**src/rtl/te_frame_ctrl_if.sv**
```systemverilog
`default_nettype none
// +----------------------------------------------------------------------------+
// | te_frame_ctrl_if : control/handshake bundle between te_frame_ctrl, the     |
// |                    window source and the transmission estimator.           |
// | Revision         : 1.0                                                     |
// +----------------------------------------------------------------------------+
interface te_frame_ctrl_if #(
    parameter int CW = 10
) ();
    logic          start;
    logic          abort;
    logic          atm_valid;
    logic          win_valid;
    logic          win_ready;
    logic          te_in_valid;
    logic          te_atm_valid;
    logic          te_clr;
    logic          trans_valid;
    logic [CW-1:0] col;
    logic [CW-1:0] row;
    logic          busy;
    logic          frame_done;

    // Controller side
    modport master (
        input  start, abort, atm_valid, win_valid,
        output win_ready, te_in_valid, te_atm_valid, te_clr, trans_valid,
        output col, row, busy, frame_done
    );

    // Environment side
    modport slave (
        output start, abort, atm_valid, win_valid,
        input  win_ready, te_in_valid, te_atm_valid, te_clr, trans_valid,
        input  col, row, busy, frame_done
    );
endinterface
`default_nettype wire

```
**src/rtl/te_frame_ctrl.sv**
```systemverilog
`default_nettype none
// +----------------------------------------------------------------------------+
// | te_frame_ctrl : frame sequencer for the transmission estimator; gates      |
// |                 3x3 windows, tracks col/row and drains estimator results.  |
// | Revision      : 1.0                                                        |
// +----------------------------------------------------------------------------+
module te_frame_ctrl #(
    parameter int IMG_W    = 640,
    parameter int IMG_H    = 480,
    parameter int PIPE_LAT = 4,
    parameter int CW       = 10
) (
    input  wire logic      clk,
    input  wire logic      rst,
    te_frame_ctrl_if.master bus
);

    localparam int              c_TOTAL    = IMG_W * IMG_H;
    localparam int              c_OCW      = $clog2(c_TOTAL + 1);
    localparam logic [CW-1:0]   c_COL_LAST = CW'(IMG_W - 1);
    localparam logic [CW-1:0]   c_ROW_LAST = CW'(IMG_H - 1);
    localparam logic [c_OCW-1:0] c_OUT_LAST = c_OCW'(c_TOTAL - 1);

    typedef enum logic [2:0] {
        S_IDLE     = 3'd0,
        S_CLEAR    = 3'd1,
        S_WAIT_ATM = 3'd2,
        S_RUN      = 3'd3,
        S_DRAIN    = 3'd4,
        S_DONE     = 3'd5
    } state_t;

    state_t              r_state;
    state_t              w_next;
    logic [CW-1:0]       r_col;
    logic [CW-1:0]       r_row;
    logic [c_OCW-1:0]    r_out_cnt;
    logic [PIPE_LAT-1:0] r_pipe;
    logic                r_atm_ok;

    logic w_kill;
    logic w_win_ready;
    logic w_te_clr;
    logic w_busy;
    logic w_frame_done;
    logic w_accept;
    logic w_last_accept;
    logic w_trans_valid;
    logic w_out_last;

    assign w_kill        = bus.abort && (r_state != S_IDLE);
    assign w_accept      = bus.win_valid && w_win_ready;
    assign w_last_accept = w_accept && (r_col == c_COL_LAST) && (r_row == c_ROW_LAST);
    assign w_trans_valid = r_pipe[PIPE_LAT-1];
    assign w_out_last    = w_trans_valid && (r_out_cnt == c_OUT_LAST);

    always_ff @(posedge clk) begin
        if (rst) begin
            r_state <= S_IDLE;
        end else begin
            r_state <= w_next;
        end
    end

    always_comb begin
        w_next       = r_state;
        w_win_ready  = 1'b0;
        w_te_clr     = 1'b0;
        w_frame_done = 1'b0;
        w_busy       = (r_state != S_IDLE);
        case (r_state)
            S_IDLE: begin
                if (bus.start) begin
                    w_next = S_CLEAR;
                end
            end
            S_CLEAR: begin
                w_te_clr = 1'b1;
                w_next   = S_WAIT_ATM;
            end
            S_WAIT_ATM: begin
                if (r_atm_ok || bus.atm_valid) begin
                    w_next = S_RUN;
                end
            end
            S_RUN: begin
                w_win_ready = 1'b1;
                if (w_last_accept) begin
                    w_next = S_DRAIN;
                end
            end
            S_DRAIN: begin
                if (w_out_last) begin
                    w_next = S_DONE;
                end
            end
            S_DONE: begin
                w_frame_done = 1'b1;
                w_next       = S_IDLE;
            end
            default: begin
                w_next = S_IDLE;
            end
        endcase
        // Abort outranks every other transition, including DONE->IDLE
        if (w_kill) begin
            w_next = S_IDLE;
        end
    end

    always_ff @(posedge clk) begin
        if (rst || w_kill) begin
            r_col     <= '0;
            r_row     <= '0;
            r_out_cnt <= '0;
            r_atm_ok  <= 1'b0;
        end else if (r_state == S_CLEAR) begin
            r_col     <= '0;
            r_row     <= '0;
            r_out_cnt <= '0;
            r_atm_ok  <= bus.atm_valid;
        end else begin
            if (bus.atm_valid && (r_state != S_IDLE)) begin
                r_atm_ok <= 1'b1;
            end
            if (w_accept) begin
                if (r_col == c_COL_LAST) begin
                    r_col <= '0;
                    r_row <= (r_row == c_ROW_LAST) ? '0 : r_row + 1'b1;
                end else begin
                    r_col <= r_col + 1'b1;
                end
            end
            if (w_trans_valid) begin
                r_out_cnt <= r_out_cnt + 1'b1;
            end
        end
    end

    // Mirror of the estimator latency; keeps shifting through input gaps
    generate
        if (PIPE_LAT == 1) begin : g_pipe_one
            always_ff @(posedge clk) begin
                if (rst || w_kill) begin
                    r_pipe <= '0;
                end else begin
                    r_pipe <= w_accept;
                end
            end
        end else begin : g_pipe_multi
            always_ff @(posedge clk) begin
                if (rst || w_kill) begin
                    r_pipe <= '0;
                end else begin
                    r_pipe <= {r_pipe[PIPE_LAT-2:0], w_accept};
                end
            end
        end
    endgenerate

    assign bus.win_ready    = w_win_ready;
    assign bus.te_in_valid  = w_accept;
    assign bus.te_atm_valid = r_atm_ok;
    assign bus.te_clr       = w_te_clr;
    assign bus.trans_valid  = w_trans_valid;
    assign bus.col          = r_col;
    assign bus.row          = r_row;
    assign bus.busy         = w_busy;
    assign bus.frame_done   = w_frame_done;

endmodule
`default_nettype wire
```
**src/flat_wrapper.sv**
```systemverilog
// flat-port wrapper written by rule: the top's interface ports become plain ports
module te_frame_ctrl_flat 
#(
    parameter int IMG_W    = 640,
    parameter int IMG_H    = 480,
    parameter int PIPE_LAT = 4,
    parameter int CW       = 10
)
  (clk, rst, bus_start, bus_abort, bus_atm_valid, bus_win_valid, bus_win_ready, bus_te_in_valid, bus_te_atm_valid, bus_te_clr, bus_trans_valid, bus_col, bus_row, bus_busy, bus_frame_done);
  te_frame_ctrl_if #(.CW(CW)) bus_i ();
  input  wire logic clk;
  input  wire logic rst;
  input wire logic [$bits(bus_i.start)-1:0] bus_start;
  input wire logic [$bits(bus_i.abort)-1:0] bus_abort;
  input wire logic [$bits(bus_i.atm_valid)-1:0] bus_atm_valid;
  input wire logic [$bits(bus_i.win_valid)-1:0] bus_win_valid;
  output wire logic [$bits(bus_i.win_ready)-1:0] bus_win_ready;
  output wire logic [$bits(bus_i.te_in_valid)-1:0] bus_te_in_valid;
  output wire logic [$bits(bus_i.te_atm_valid)-1:0] bus_te_atm_valid;
  output wire logic [$bits(bus_i.te_clr)-1:0] bus_te_clr;
  output wire logic [$bits(bus_i.trans_valid)-1:0] bus_trans_valid;
  output wire logic [$bits(bus_i.col)-1:0] bus_col;
  output wire logic [$bits(bus_i.row)-1:0] bus_row;
  output wire logic [$bits(bus_i.busy)-1:0] bus_busy;
  output wire logic [$bits(bus_i.frame_done)-1:0] bus_frame_done;
  assign bus_i.start = bus_start;
  assign bus_i.abort = bus_abort;
  assign bus_i.atm_valid = bus_atm_valid;
  assign bus_i.win_valid = bus_win_valid;
  assign bus_win_ready = bus_i.win_ready;
  assign bus_te_in_valid = bus_i.te_in_valid;
  assign bus_te_atm_valid = bus_i.te_atm_valid;
  assign bus_te_clr = bus_i.te_clr;
  assign bus_trans_valid = bus_i.trans_valid;
  assign bus_col = bus_i.col;
  assign bus_row = bus_i.row;
  assign bus_busy = bus_i.busy;
  assign bus_frame_done = bus_i.frame_done;
  te_frame_ctrl #(.IMG_W(IMG_W), .IMG_H(IMG_H), .PIPE_LAT(PIPE_LAT), .CW(CW)) u_core (.clk(clk), .rst(rst), .bus(bus_i));
endmodule
```
**config.mk**
```make
export PLATFORM = asap7
export DESIGN_NAME = te_frame_ctrl_flat
export DESIGN_NICKNAME = d
export VERILOG_FILES = /design/src/rtl/te_frame_ctrl_if.sv /design/src/rtl/te_frame_ctrl.sv /design/src/flat_wrapper.sv
export SDC_FILE = /design/constraint.sdc
export NUM_CORES = 1
export LEC_CHECK = 0
export BUFFER_PORTS_ARGS = -buffer_cell BUFx2_ASAP7_75t_R
export CAP_MARGIN = 10
export CORE_MARGIN = 1
export CORE_UTILIZATION = 57
export CORNER = BC
export CTS_BUF_LIST = BUFx8_ASAP7_75t_R BUFx16f_ASAP7_75t_R
export DETAILED_ROUTE_END_ITERATION = 7
export MAX_ROUTING_LAYER = M5
export PLACE_DENSITY = 0.8
export SETUP_SLACK_MARGIN = 50.0
export SYNTH_ARGS = -nofsm -noshare
export SYNTH_HDL_FRONTEND = slang
export SYNTH_SLANG_ARGS = --single-unit
```
**constraint.sdc**
```tcl
# times in ps, capacitances in fF
create_clock -name clk -period 270 [get_ports clk]
set_input_delay 27 -clock clk [delete_from_list [all_inputs] [get_ports clk]]
set_output_delay 27 -clock clk [all_outputs]
set_load 3 [all_outputs]
```
; Word-level counts from Yosys, hierarchy flattened
; Index checks and enable logic that the tools add are counted.
[word_totals]
register_bits = 47
in_bits = 6
out_inout_bits = 27
wordCells = 48
[classes]
n_addsub = 3
n_eq_ne = 12
muxes = 12
reduce_logical = 15
[op_table]
columns = cell, n
row1 = $add 10x1->10 const B, 2
row2 = $mux 10, 2
row3 = $add 19x1->19 const B, 1
row4 = $eq 19x19->1 const B, 1
row5 = $pmux 3 s5, 1
row6 = $mux 3, 4
row7 = $eq 10x10->1 const B, 1
row8 = $eq 10x9->1 const B, 1
row9 = $eq 3x2->1 const B, 2
row10 = $eq 3x3->1 const B, 2
row11 = $logic_and 1x1->1, 6
row12 = $ne 2x1->1 const B, 3
row13 = $mux 1, 5
row14 = $reduce_and 4->1, 1
row15 = $reduce_or 2->1, 2
row16 = $eq 3x1->1 const B, 1
row17 = $logic_not 3->1, 1
row18 = $reduce_bool 3->1, 1
row19 = $logic_or 1x1->1, 2
row20 = $ne 2x2->1 const B, 1
row21 = $reduce_and 2->1, 1
row22 = $reduce_bool 2->1, 1

; Logic depth before layout (Yosys ltp)
; Gate-level depths: netlist of the first run.
[logic_depth]
depth_word = 7
depth_mapped = 7
ltp_nobuf = 5

; Worst setup path before layout of the first run
; Ideal clock, no wire load.
[synth_path]
path_kind = reg-to-reg
startpoint = register u_core.r_pipe[3]
endpoint = register u_core.r_out_cnt[18]
t_arrival_ps = 207.5
required_time_ps = 255.0
setup_slack_ps = 47.4
path_stages_with_launch = 7
n_path_buf = 1
synth_period_minus_slack_ps = 222.6
cell_sequence = DFFHQNx1 OR5x1 BUFx2 OR4x1 OR4x1 XOR2x2 AND2x2
[synth_rtl]
columns = item, line_no
row1 = "start, declared", te_frame_ctrl.sv:38  ; logic [PIPE_LAT-1:0] r_pipe;
row2 = "start signal, assigned", te_frame_ctrl.sv:155  ; r_pipe <= {r_pipe[PIPE_LAT-2:0], w_accept};
row3 = "end signal, assigned", te_frame_ctrl.sv:135  ; r_out_cnt <= r_out_cnt + 1'b1;
row4 = "end, declared", te_frame_ctrl.sv:37  ; logic [c_OCW-1:0] r_out_cnt;

; Final worst setup path of the first run
[layout_path]
startpoint = register u_core.r_col[1], in the netlist u_core.bus.col[1]
endpoint = register u_core.r_col[9], in the netlist u_core.bus.col[9]
[layout_between]
elab_chain_cells = 2
elab_cells_between_ends = 3
cone_classes = add/sub (1) / eq/ne (1) / mux (1)
[layout_rtl]
columns = item, line_no
row1 = "start, declared", te_frame_ctrl.sv:35  ; logic [CW-1:0] r_col;
row2 = "start signal, assigned", te_frame_ctrl.sv:131  ; r_col <= r_col + 1'b1;
row3 = $add 10x1->10 / $eq 10x10->1 (equally long branches), "te_frame_ctrl.sv:131, te_frame_ctrl.sv:127"
row4 = $mux 10 (*), te_frame_ctrl.sv:127  ; if (r_col == c_COL_LAST) begin
; Every way passes the cells marked *; elsewhere a longest branch is shown, timed or not.
; A chain may end at the register's enable or synchronous reset.

==> results of run 1 <==
what timing repair did:
item / 4_1_cts / 5_1_grt
endpoints found under the hold margin: 0 / 0
pin swaps: 1 / 2
setup buffers: 5 / 3
endpoints found under the setup margin: 11 / 5
gates resized for setup: 6 / 3
through the flow:
stage | instances | cell area (um^2) | hold WS (ps) | util (%) | total power, W
after floorplan | 242 | 31.43 | 29.32 | - | 0.0003270
after global placement | 320 | 34.67 | 33.18 | 64.29 | 0.0003328
after detailed placement | 320 | 34.67 | 33.47 | 64.29 | 0.0003331
after CTS | 333 | 36.73 | 4.282 | 68.10 | 0.0005617
after global routing | 336 | 37.03 | 3.882 | 68.67 | 0.0005718
final | 336 | 37.03 | 4.809 | 68.67 | 0.0005606
per-layer routing:
layer,vias up,wire [um],part of all wire [%]
M1,901,-,-
M2,1141,220,43
M3,90,241,47
M4,20,33,6.4
M5,0,17,3.3
M6,0,0,0
M7,-,0,0
flip-flops by register name (all words and copies together) (netlist names):
| signal | count |
|---|---|
| u_core.r_out_cnt | 19 |
| u_core.bus.col | 10 |
| u_core.bus.row | 10 |
| u_core.r_pipe | 4 |
| u_core.r_state | 3 |
| u_core.bus.te_atm_valid | 1 |
worst min-delay path by stage:
stage	end	slack, ps
floorplan	u_core.bus.te_atm_valid$_SDFFE_PP0P_	29
global placement	u_core.r_pipe[1]$_SDFF_PP0_	33
detailed placement	u_core.r_pipe[1]$_SDFF_PP0_	33
CTS	u_core.bus.te_atm_valid$_SDFFE_PP0P_	4
global route	u_core.bus.te_atm_valid$_SDFFE_PP0P_	4
finish	u_core.bus.te_atm_valid$_SDFFE_PP0P_	5
where the power goes:
group / leakage, nW / switching, W / total [W] / internal [W]
combinational: 14.3 / 0.0000348 / 0.0000554 / 0.0000206
clock: 1.32 / 0.0000948 / 0.000232 / 0.000137
sequential: 7.97 / 0.00000521 / 0.000273 / 0.000268
total: 23.6 / 0.000135 / 0.000561 / 0.000426
Yosys cell counts, drive strengths merged:
library cell,instances
AOI221,1
NAND2,25
BUF,9
OA211,3
XOR2,3
DFFHQN,47
OR5,12
OR4,12
AO21,2
AOI22,2
NAND3,1
AND3,32
OA21,2
AND2,9
INV,31
NOR2,6
OAI21,8
OR3,17
AND4,1
XNOR2,6
AOI21,1
NOR3,1
OR2,11
logic make-up (layout without fill, tap and decap cells):
family / Yosys count / after routing / synth area share, %
compound gates: 19 / 19 / 7.239
xor+xnor: 9 / 9 / 4.640
buf+inv: 40 / 80 / 6.682
flops: 47 / 47 / 43.62
simple gates: 127 / 127 / 37.82
worst max-delay path: cells and delay by family, from the launching register on:
family | cells | cell delay [ps]
and+or+nand+nor | 4 | 146
DFF | 1 | 51
AOI/OAI and AO/OA | 1 | 13
cell type report:
class	instances	area [um^2]
tap	54	1.575
timing repair buffer	41	3.178
fill	273	16.90
sequential	47	13.78
clock buffer	7	1.371
multi-input combinational	155	15.66
inverter	31	1.371
clock inverter	1	0.1021
==> out/qor.csv, run 1 <==
stage,metric,value,unit
placement,gp_congestion,0.5523,
timing,setup_ws,52.04,ps
worst_setup_path,r2r_slack,52,ps
hold_path,min_from,bus_atm_valid,
die,die_height,9.424,um
timing,fmax,4.588,GHz
worst_setup_path,path_max_fanout,8,
yosys,syn_area_per_cell,0.1298,um^2
hold_path,min_path_cells,3,
global_route,grt_use_m2,16.26,%
outcome,status,finished clean,
yosys,ys_ff_latch,47,
clock_tree,path_clk_slew,14,ps
placement,hpwl,360.5,um
global_route,grt_pass1_wl,847,um
yosys,ys_top_cells_by_area,"DFFHQNx1 44%, AND3x1 8.9%, NAND2x1 7.0%",
placement,pre_cts_slack,29.63,ps
placement,port_buffers,32,
run,drv_cap,0,
global_route,m4_usage,2.422,%
clock_tree,cts_root_buf,BUFx8,
timing,period_needed,218.0,ps
timing,slew_headroom,78.60,%
worst_setup_path,crit_path_cell_trace,OR4x1 > OR5x2 > OR4x2 > OAI21x1 > AND4x2,
worst_setup_path,crit_type,register to register,
clock_tree,cts_max_level,2,
worst_setup_path,crit_slowest_cell,DFFHQNx2,
die,io-pin-count,33,
final_layout,final_cell_mix,"42 x DFFHQNx1, 32 x AND3x1, 32 x BUFx2",
worst_setup_path,r2r-start,u_core.bus.col[1]$_SDFFE_PP0P_,
final_layout,final_common_cell,DFFHQNx1,
clock_tree,cts_max_path_buffers,2,
global_route,grt_pass1_vias,1975,
die,placementRows,27,
worst_setup_path,reg2regPathDepth,5,
route,viasPerCell,6.405,
worst_setup_path,cp.required,300,ps
final_layout,drive_gt1_share,33.69,%
timing,fin_crit_sh,80.73,%
worst_setup_path,cp-startpoint,u_core.bus.col[1]$_SDFFE_PP0P_,
timing,fin_skew,2.341,ps
yosys,ys_warn_count,1,
worst_setup_path,reg2reg_to,u_core.bus.col[9]$_SDFFE_PP0P_,
clock_tree,clkSinkCount,47,
route,postRouteAntennaNets,0,
worst_setup_path,setup.worst_path.end_class,register,
route,first_iter_violations,29,
die,core_area,53.93,um^2
power,pwr_density_cell,15140,mW/mm^2
die,dieWidth,9.424,um
timing,setup_tns,0,ps
global_route,busiest_layer,M2,
timing,drv_slew,0,
power,ir_drop,4.117,mV
timing,worst_slew_pin_slew,68.48,ps
route,num_vias,2152,
worst_setup_path,max_stage_delay,51,ps
clock_tree,cts_buffers,5,
global_route,overflow,0,
global_route,grt_max_degree,26,
route,wirelength,513,um
timing,setup_violations,0,
global_route,use_m3,14.12,%
clock_tree,insertion_delay,38,ps
yosys,synth_cells,242,
route,wl_per_cell,1.527,um
yosys,ys_seq_area_share,43.62,%
die,start_util,58.26,%
route,first_pass_iters,2,
yosys,netlist.area_leader.share,43.62,%
clock_tree,cts_tree,built,
global_route,grt.total_usage,9.517,%
timing,hold_viol_final,0,
worst_setup_path,crit_arrival,248,ps
die,die_area,88.81,um^2
power,p_leak,23.56,nW
route,drcViolationCount,0,
hold_path,hold_path.class,input pin to register,
yosys,ys_types,28,
final_layout,fin_nets,287,
yosys,synth_nets,248,
worst_setup_path,cp-start-kind,register,
final_layout,area_delta_synth_final,17.87,%
yosys,synth_area,31.42,um^2
clock_tree,hold_buffers,0,
worst_setup_path,critical_path.endpoint,u_core.bus.col[9]$_SDFFE_PP0P_,
yosys,yosys.area.top_type,DFFHQNx1,
final_layout,antenna_cells,0,
timing,rsz0062_at_grt,true,
Note: power is estimated with default switching activity, not from simulation.
==> inputs of run 2 (changes only) <==
==> constraint.sdc (replaced) <==
# times in ps, capacitances in fF
create_clock -name clk -period 210 [get_ports clk]
set_input_delay 21 -clock clk [delete_from_list [all_inputs] [get_ports clk]]
set_output_delay 21 -clock clk [all_outputs]
set_load 3 [all_outputs]
==> out/qor.csv, run 2 (synthesis results as in run 1) <==
stage,metric,value,unit,change
route,drcViolationCount,0,,unchanged
worst_setup_path,path_max_fanout,6,,was 8
power,p_leak,32.35,nW,was 23.56 nW
route,first_pass_iters,3,,was 2
route,wl_per_cell,1.803,um,was 1.527 um
timing,hold_ws,8.798,ps,was 4.809 ps
timing,hold_viol_final,0,,unchanged
worst_setup_path,crit_type,register to register,,unchanged
route,dr_wl_m4,68,um,was 33 um
run,drv_cap,0,,unchanged
final_layout,final_core_util,79.78,%,was 68.67%
global_route,grt.total_usage,12.47,%,was 9.517%
placement,port_buffers,32,,unchanged
worst_setup_path,cp-start-kind,register,,unchanged
route,postRouteAntennaNets,0,,unchanged
final_layout,area_delta_synth_final,36.94,%,was 17.87%
final_layout,final_common_cell,BUFx3,,was DFFHQNx1
final_layout,final_cell_mix,"48 x BUFx3, 45 x DFFHQNx1, 32 x AND3x1",,"was 42 x DFFHQNx1, 32 x AND3x1, 32 x BUFx2"
die,die_area,88.81,um^2,unchanged
timing,drv_slew,0,,unchanged
worst_setup_path,crit_arrival,232,ps,was 248 ps
die,io-pin-count,33,,unchanged
clock_tree,cts_buffers,5,,unchanged
timing,rsz0062_at_grt,true,,unchanged
final_layout,top_register,u_core.r_out_cnt,,unchanged
worst_setup_path,reg2regPathDepth,6,,was 5
global_route,grt_pass1_wl,1087,um,was 847 um
route,wl_m3,345,um,was 241 um
worst_setup_path,cp.required,240,ps,was 300 ps
route,num_vias,2569,,"was 2,152"
placement,pre_cts_slack,5.279,ps,was 29.63 ps
timing,period_needed,201.7,ps,was 218.0 ps
route,wl_m2,261,um,was 220 um
clock_tree,cts_tree,built,,unchanged
worst_setup_path,r2r_slack,8,ps,was 52 ps
die,placementRows,27,,unchanged
timing,fmax,4.958,GHz,was 4.588 GHz
clock_tree,insertion_delay,37,ps,was 38 ps
worst_setup_path,r2r-start,u_core.bus.col[2]$_SDFFE_PP0P_,,was u_core.bus.col[1]$_SDFFE_PP0P_
die,core_area,53.93,um^2,unchanged
timing,setup_ws,8.302,ps,was 52.04 ps
placement,gp_congestion,0.5729,,was 0.5523
power,ir_drop,4.114,mV,was 4.117 mV
worst_setup_path,crit_family,simple AND/OR/NAND/NOR gates,,unchanged
die,start_util,58.26,%,unchanged
clock_tree,cts_root_buf,BUFx8,,unchanged
final_layout,antenna_cells,0,,unchanged
timing,worst_slew_pin_slew,40.79,ps,was 68.48 ps
final_layout,drive_gt1_share,44.64,%,was 33.69%
outcome,status,finished clean,,unchanged
route,viasPerCell,6.587,,was 6.405
placement,hpwl,403.9,um,was 360.5 um
clock_tree,clkSinkCount,47,,unchanged
worst_setup_path,critical_path.endpoint,u_core.bus.col[9]$_SDFFE_PP0P_,,unchanged
route,first_iter_violations,49,,was 29
die,die_height,9.424,um,unchanged
worst_setup_path,crit_buf_inv,1,,was 0
global_route,grt_pass1_vias,2364,,"was 1,975"
power,pwr_density_cell,17490,mW/mm^2,"was 15,140 mW/mm^2"
clock_tree,cts_max_path_buffers,2,,unchanged
worst_setup_path,crit_path_cell_trace,OR4x1 > OR5x1 > BUFx3 > OR4x2 > OAI21x1 > AND4x2,,was OR4x1 > OR5x2 > OR4x2 > OAI21x1 > AND4x2
route,wirelength,703,um,was 513 um
clock_tree,cts_max_level,2,,unchanged
worst_setup_path,crit_slowest_cell,DFFHQNx1,,was DFFHQNx2
worst_setup_path,setup.worst_path.end_class,register,,unchanged
hold_path,hold_path.class,input pin to register,,unchanged
worst_setup_path,max_stage_delay,39,ps,was 51 ps
final_layout,largest_reg_flops,19,,unchanged
timing,setup_violations,0,,unchanged
clock_tree,path_clk_slew,14,ps,about the same
timing,fin_crit_sh,96.05,%,was 80.73%
timing,fin_skew,2.380,ps,was 2.341 ps
global_route,overflow,0,,unchanged
final_layout,fin_nets,341,,was 287
worst_setup_path,reg2reg_to,u_core.bus.col[9]$_SDFFE_PP0P_,,unchanged
worst_setup_path,cp-startpoint,u_core.bus.col[2]$_SDFFE_PP0P_,,was u_core.bus.col[1]$_SDFFE_PP0P_
worst_setup_path,path_depth,6,,was 5
global_route,grt_max_degree,15,,was 26
die,dieWidth,9.424,um,unchanged
timing,slew_headroom,87.25,%,was 78.60%
## run 2: cell types whose count changed in the layout (fill, tap and decap cells not counted), sizes merged
cell	previous run	this run
INV	32	33
BUF	48	99
AND2	9	11
## run 2: what timing repair did
action | in CTS | in global routing
cloned | 3 | 0
resized for setup | 19 | 15
hold endpoints to repair | 1 | 0
setup buffers | 29 | 5
hold buffers | 1 | 0
setup endpoints to repair | 43 | 52
pin swaps | 31 | 10
## run 2: per-layer routing
layer  GRT usage [%]  vias up  share of wire, %
M1                 -     1010                 -
M2             21.98     1347                37
M3             18.26      181                49
M4             2.981       31               9.7
M5             3.505        0               3.8
M6                 -        0                 0
M7                 -        -                 0
## run 2: per-stage QoR
stage	total power, W	instances	TNS (ps)	instance area (um^2)
finish	0.0007527	390	0	43.03
global route	0.0007667	390	0	43.03
CTS	0.0007389	385	0	42.05
detailed placement	0.0004400	344	0	37.14
global placement	0.0004397	344	0	37.14
floorplan	0.0004260	242	-16.70	31.71
## run 2: how the worst min path moves through the flow
stage,startpoint,end,depth (start not counted)
final,rst,u_core.r_pipe[2]$_SDFF_PP0_,3
after global routing,rst,u_core.r_pipe[2]$_SDFF_PP0_,3
after CTS,bus_atm_valid,u_core.bus.te_atm_valid$_SDFFE_PP0P_,4
after detailed placement,u_core.r_pipe[0]$_SDFF_PP0_,u_core.r_pipe[1]$_SDFF_PP0_,1
after global placement,u_core.r_pipe[0]$_SDFF_PP0_,u_core.r_pipe[1]$_SDFF_PP0_,1
after floorplan,bus_atm_valid,u_core.bus.te_atm_valid$_SDFFE_PP0P_,2
## run 2: layout make-up
cell class,count,area [um^2]
Clock inverter,2,0.1021
Timing Repair Buffer,93,8.835
Clock buffer,6,1.050
Fill cell,223,10.91
Multi-Input combinational cell,157,16.29
Sequential cell,47,13.73
Tap cell,54,1.575
Inverter,31,1.443
## run 2: power by group
| part | switching [W] | internal (W) | leakage (nW) |
|---|---|---|---|
| Sequential | 0.00000241 | 0.000344 | 7.84 |
| Clock | 0.000111 | 0.000132 | 0.962 |
| Combinational | 0.0000730 | 0.0000895 | 23.6 |
## run 2: worst reg2reg max path, stage delays in order (launching register included)
cell,delay (ps)
DFFHQNx1,39
OR4x1,28
OR5x1,37
BUFx3,17
OR4x2,37
OAI21x1,12
AND4x2,26
==> inputs of run 3 (changes only) <==
--- a/config.mk
+++ b/config.mk
@@ -5,15 +5,17 @@
 export SDC_FILE = /design/constraint.sdc
 export NUM_CORES = 1
 export LEC_CHECK = 0
-export BUFFER_PORTS_ARGS = -buffer_cell BUFx2_ASAP7_75t_R
 export CAP_MARGIN = 10
+export CELL_PAD_IN_SITES_DETAIL_PLACEMENT = 0
+export CELL_PAD_IN_SITES_GLOBAL_PLACEMENT = 1
 export CORE_MARGIN = 1
-export CORE_UTILIZATION = 57
+export CORE_UTILIZATION = 49
 export CORNER = BC
 export CTS_BUF_LIST = BUFx8_ASAP7_75t_R BUFx16f_ASAP7_75t_R
 export DETAILED_ROUTE_END_ITERATION = 7
+export DONT_BUFFER_PORTS = 1
 export MAX_ROUTING_LAYER = M5
-export PLACE_DENSITY = 0.8
+export PLACE_DENSITY_LB_ADDON = 0.1
 export SETUP_SLACK_MARGIN = 50.0
 export SYNTH_ARGS = -nofsm -noshare
 export SYNTH_HDL_FRONTEND = slang
==> out/qor.csv, run 3 (synthesis results as in run 1) <==
stage,metric,value,unit,change
final_layout,fin_nets,300,,was 341
die,dieWidth,10.01,um,was 9.424 um
worst_setup_path,cp-start-kind,register,,unchanged
run,drv_cap,0,,unchanged
worst_setup_path,crit_arrival,233,ps,was 232 ps
final_layout,largest_reg_flops,19,,unchanged
final_layout,stdcell_count,353,,was 390
hold_path,holdPathEnd,u_core.r_pipe[2]$_SDFF_PP0_,,unchanged
global_route,grt_pass1_wl,923,um,was 1087 um
route,drcViolationCount,0,,unchanged
timing,fin_crit_sh,97.17,%,was 96.05%
die,die_height,10.01,um,was 9.424 um
final_layout,top_register,u_core.r_out_cnt,,unchanged
hold_path,min_from,rst,,unchanged
route,wl_per_cell,1.700,um,was 1.803 um
worst_setup_path,path_max_fanout,8,,was 6
placement,gp_congestion,0.6141,,was 0.5729
global_route,grt.total_usage,9.204,%,was 12.47%
route,postRouteAntennaNets,0,,unchanged
die,io-pin-count,33,,unchanged
clock_tree,insertion_delay,37,ps,about the same
power,pwr-share-clk,35.3,%,was 32.3%
final_layout,drive_gt1_share,36.95,%,was 44.64%
global_route,grt_max_degree,20,,was 15
route,num_vias,2306,,"was 2,569"
clock_tree,cts_max_path_buffers,2,,unchanged
die,core_area,62.15,um^2,was 53.93 um^2
timing,fmax,4.901,GHz,was 4.958 GHz
hold_path,min_path_cells,2,,was 3
power,p_comb_share,17.6,%,was 21.6%
clock_tree,cts_root_buf,BUFx8,,unchanged
route,wirelength,600,um,was 703 um
final_layout,area_delta_synth_final,26.40,%,was 36.94%
timing,fin_skew,2.112,ps,was 2.380 ps
timing,period_needed,204.0,ps,was 201.7 ps
global_route,overflow,0,,unchanged
route,viasPerCell,6.533,,was 6.587
power,p_switching,0.0001738,W,was 0.0001869 W
timing,worst_slew_pin_slew,48.76,ps,was 40.79 ps
final_layout,final_common_cell,DFFHQNx1,,was BUFx3
timing,hold_viol_final,0,,unchanged
worst_setup_path,cp-startpoint,u_core.r_state[1]$_SDFFE_PP0P_,,was u_core.bus.col[2]$_SDFFE_PP0P_
clock_tree,clkSinkCount,47,,unchanged
placement,port_buffers,0,,was 32
power,pwr_density_cell,18550,mW/mm^2,"was 17,490 mW/mm^2"
final_layout,num-fill-cells,316,,was 223
die,start_util,50.55,%,was 58.26%
final_layout,final_cell_mix,"45 x DFFHQNx1, 40 x BUFx3, 32 x AND3x1",,"was 48 x BUFx3, 45 x DFFHQNx1, 32 x AND3x1"
power,power,0.0007367,W,was 0.0007527 W
clock_tree,path_clk_slew,13,ps,was 14 ps
timing,setup_violations,0,,unchanged
power,p_int,0.0005628,W,was 0.0005658 W
route,first_pass_iters,3,,unchanged
global_route,grt_pass1_vias,2115,,"was 2,364"
final_layout,antenna_cells,0,,unchanged
clock_tree,cts_tree,built,,unchanged
timing,rsz0062_at_grt,true,,unchanged
worst_setup_path,r2r_slack,6,ps,was 8 ps
worst_setup_path,reg2regPathDepth,5,,was 6
placement,hpwl,425.5,um,was 403.9 um
outcome,status,finished clean,,unchanged
clock_tree,cts_buffers,5,,unchanged
worst_setup_path,cp.required,239,ps,was 240 ps
power,ir_drop,4.908,mV,was 4.114 mV
route,first_iter_violations,24,,was 49
worst_setup_path,setup.worst_path.end_class,register,,unchanged
power,pwr-share-seq,47.1,%,was 46.1%
die,placementRows,29,,was 27
hold_path,hold_path.class,input pin to register,,unchanged
power,p_leak,28.32,nW,was 32.35 nW
timing,drv_slew,0,,unchanged
power,swShare,23.60,%,was 24.83%
worst_setup_path,reg2reg_to,u_core.bus.col[9]$_SDFFE_PP0P_,,unchanged
worst_setup_path,r2r-start,u_core.r_state[1]$_SDFFE_PP0P_,,was u_core.bus.col[2]$_SDFFE_PP0P_
timing,slew_headroom,84.76,%,was 87.25%
die,die_area,100.1,um^2,was 88.81 um^2
clock_tree,cts_max_level,2,,unchanged
placement,place_inst,316,,was 344
worst_setup_path,crit_type,register to register,,unchanged
==> run 3: cell types whose count changed in the layout (fill, tap and decap cells not counted), sizes merged <==
cell  previous run  this run
BUF             99        60
AND2            11        10
INV             33        32
==> run 3: repair_timing <==
action | CTS | global route
hold buffers | 3 | 1
gates resized for setup | 4 | 26
cloned | 0 | 2
setup buffers | 8 | 15
pin swaps | 12 | 15
endpoints found under the setup margin | 41 | 44
hold endpoints to repair | 4 | 1
==> run 3: how the worst max path moves through the flow <==
stage | end | cells past startpoint | slack (ps)
global placement | u_core.bus.col[9]$_SDFFE_PP0P_ | 5 | -0.09
floorplan | u_core.r_out_cnt[18]$_SDFFE_PP0P_ | 6 | -8
detailed placement | u_core.bus.col[9]$_SDFFE_PP0P_ | 5 | -3
CTS | u_core.bus.col[9]$_SDFFE_PP0P_ | 5 | 8
finish | u_core.bus.col[9]$_SDFFE_PP0P_ | 5 | 6
global route | u_core.bus.col[9]$_SDFFE_PP0P_ | 5 | 3
==> run 3: final cells by class <==
cell class	instances	area, um^2	area share (%)
inverters	31	1.487	3.744
clock buffers	7	1.225	3.084
repair buffers	53	5.307	13.36
well taps	58	1.691	4.258
flip-flops and latches	47	13.73	34.58
multi-input cells	156	16.23	40.86
clock inverters	1	0.04374	0.1101
==> run 3: metal layers <==
layer  routed length (um)  global-route usage [%]  part of all wire, %  up-vias
M2                    247                   15.83                   41     1244
M4                     44                   2.506                  7.3       20
M5                     13                   1.243                  2.2        0
M1                      -                       -                    -      927
M7                      0                       -                    0        -
M6                      0                       -                    0        0
M3                    294                   14.55                   49      115
==> run 3: through the flow <==
step	util (%)	hold WS (ps)	worst slack, ps	area (um^2)	TNS, ps
floorplan	-	23.32	-7.866	31.71	-16.70
global placement	55.99	24.06	-0.09383	34.80	-0.09383
detailed placement	55.99	24.58	-2.501	34.80	-4.384
CTS	59.63	0.3120	8.173	37.06	0
global route	63.90	3.152	2.790	39.72	0
finish	63.90	2.869	5.951	39.72	0
==> run 3: power by group through the flow <==
| stage | sequential (W) | combinational [W] | clock (W) |
|---|---|---|---|
| after detailed placement | 0.000358 | 0.0000735 | 0 |
| after floorplan | 0.000357 | 0.0000691 | 0 |
| after CTS | 0.000347 | 0.0000814 | 0.000263 |
| final | 0.000347 | 0.000130 | 0.000260 |
| after global routing | 0.000347 | 0.000134 | 0.000272 |
| after global placement | 0.000358 | 0.0000729 | 0 |
==> run 3: worst max-delay path, cell delays in order, from the launching register on <==
cell      delay [ps]
DFFHQNx1          41
OR4x1             25
OR5x2             48
OR4x2             43
OAI21x1           12
AND4x2            26
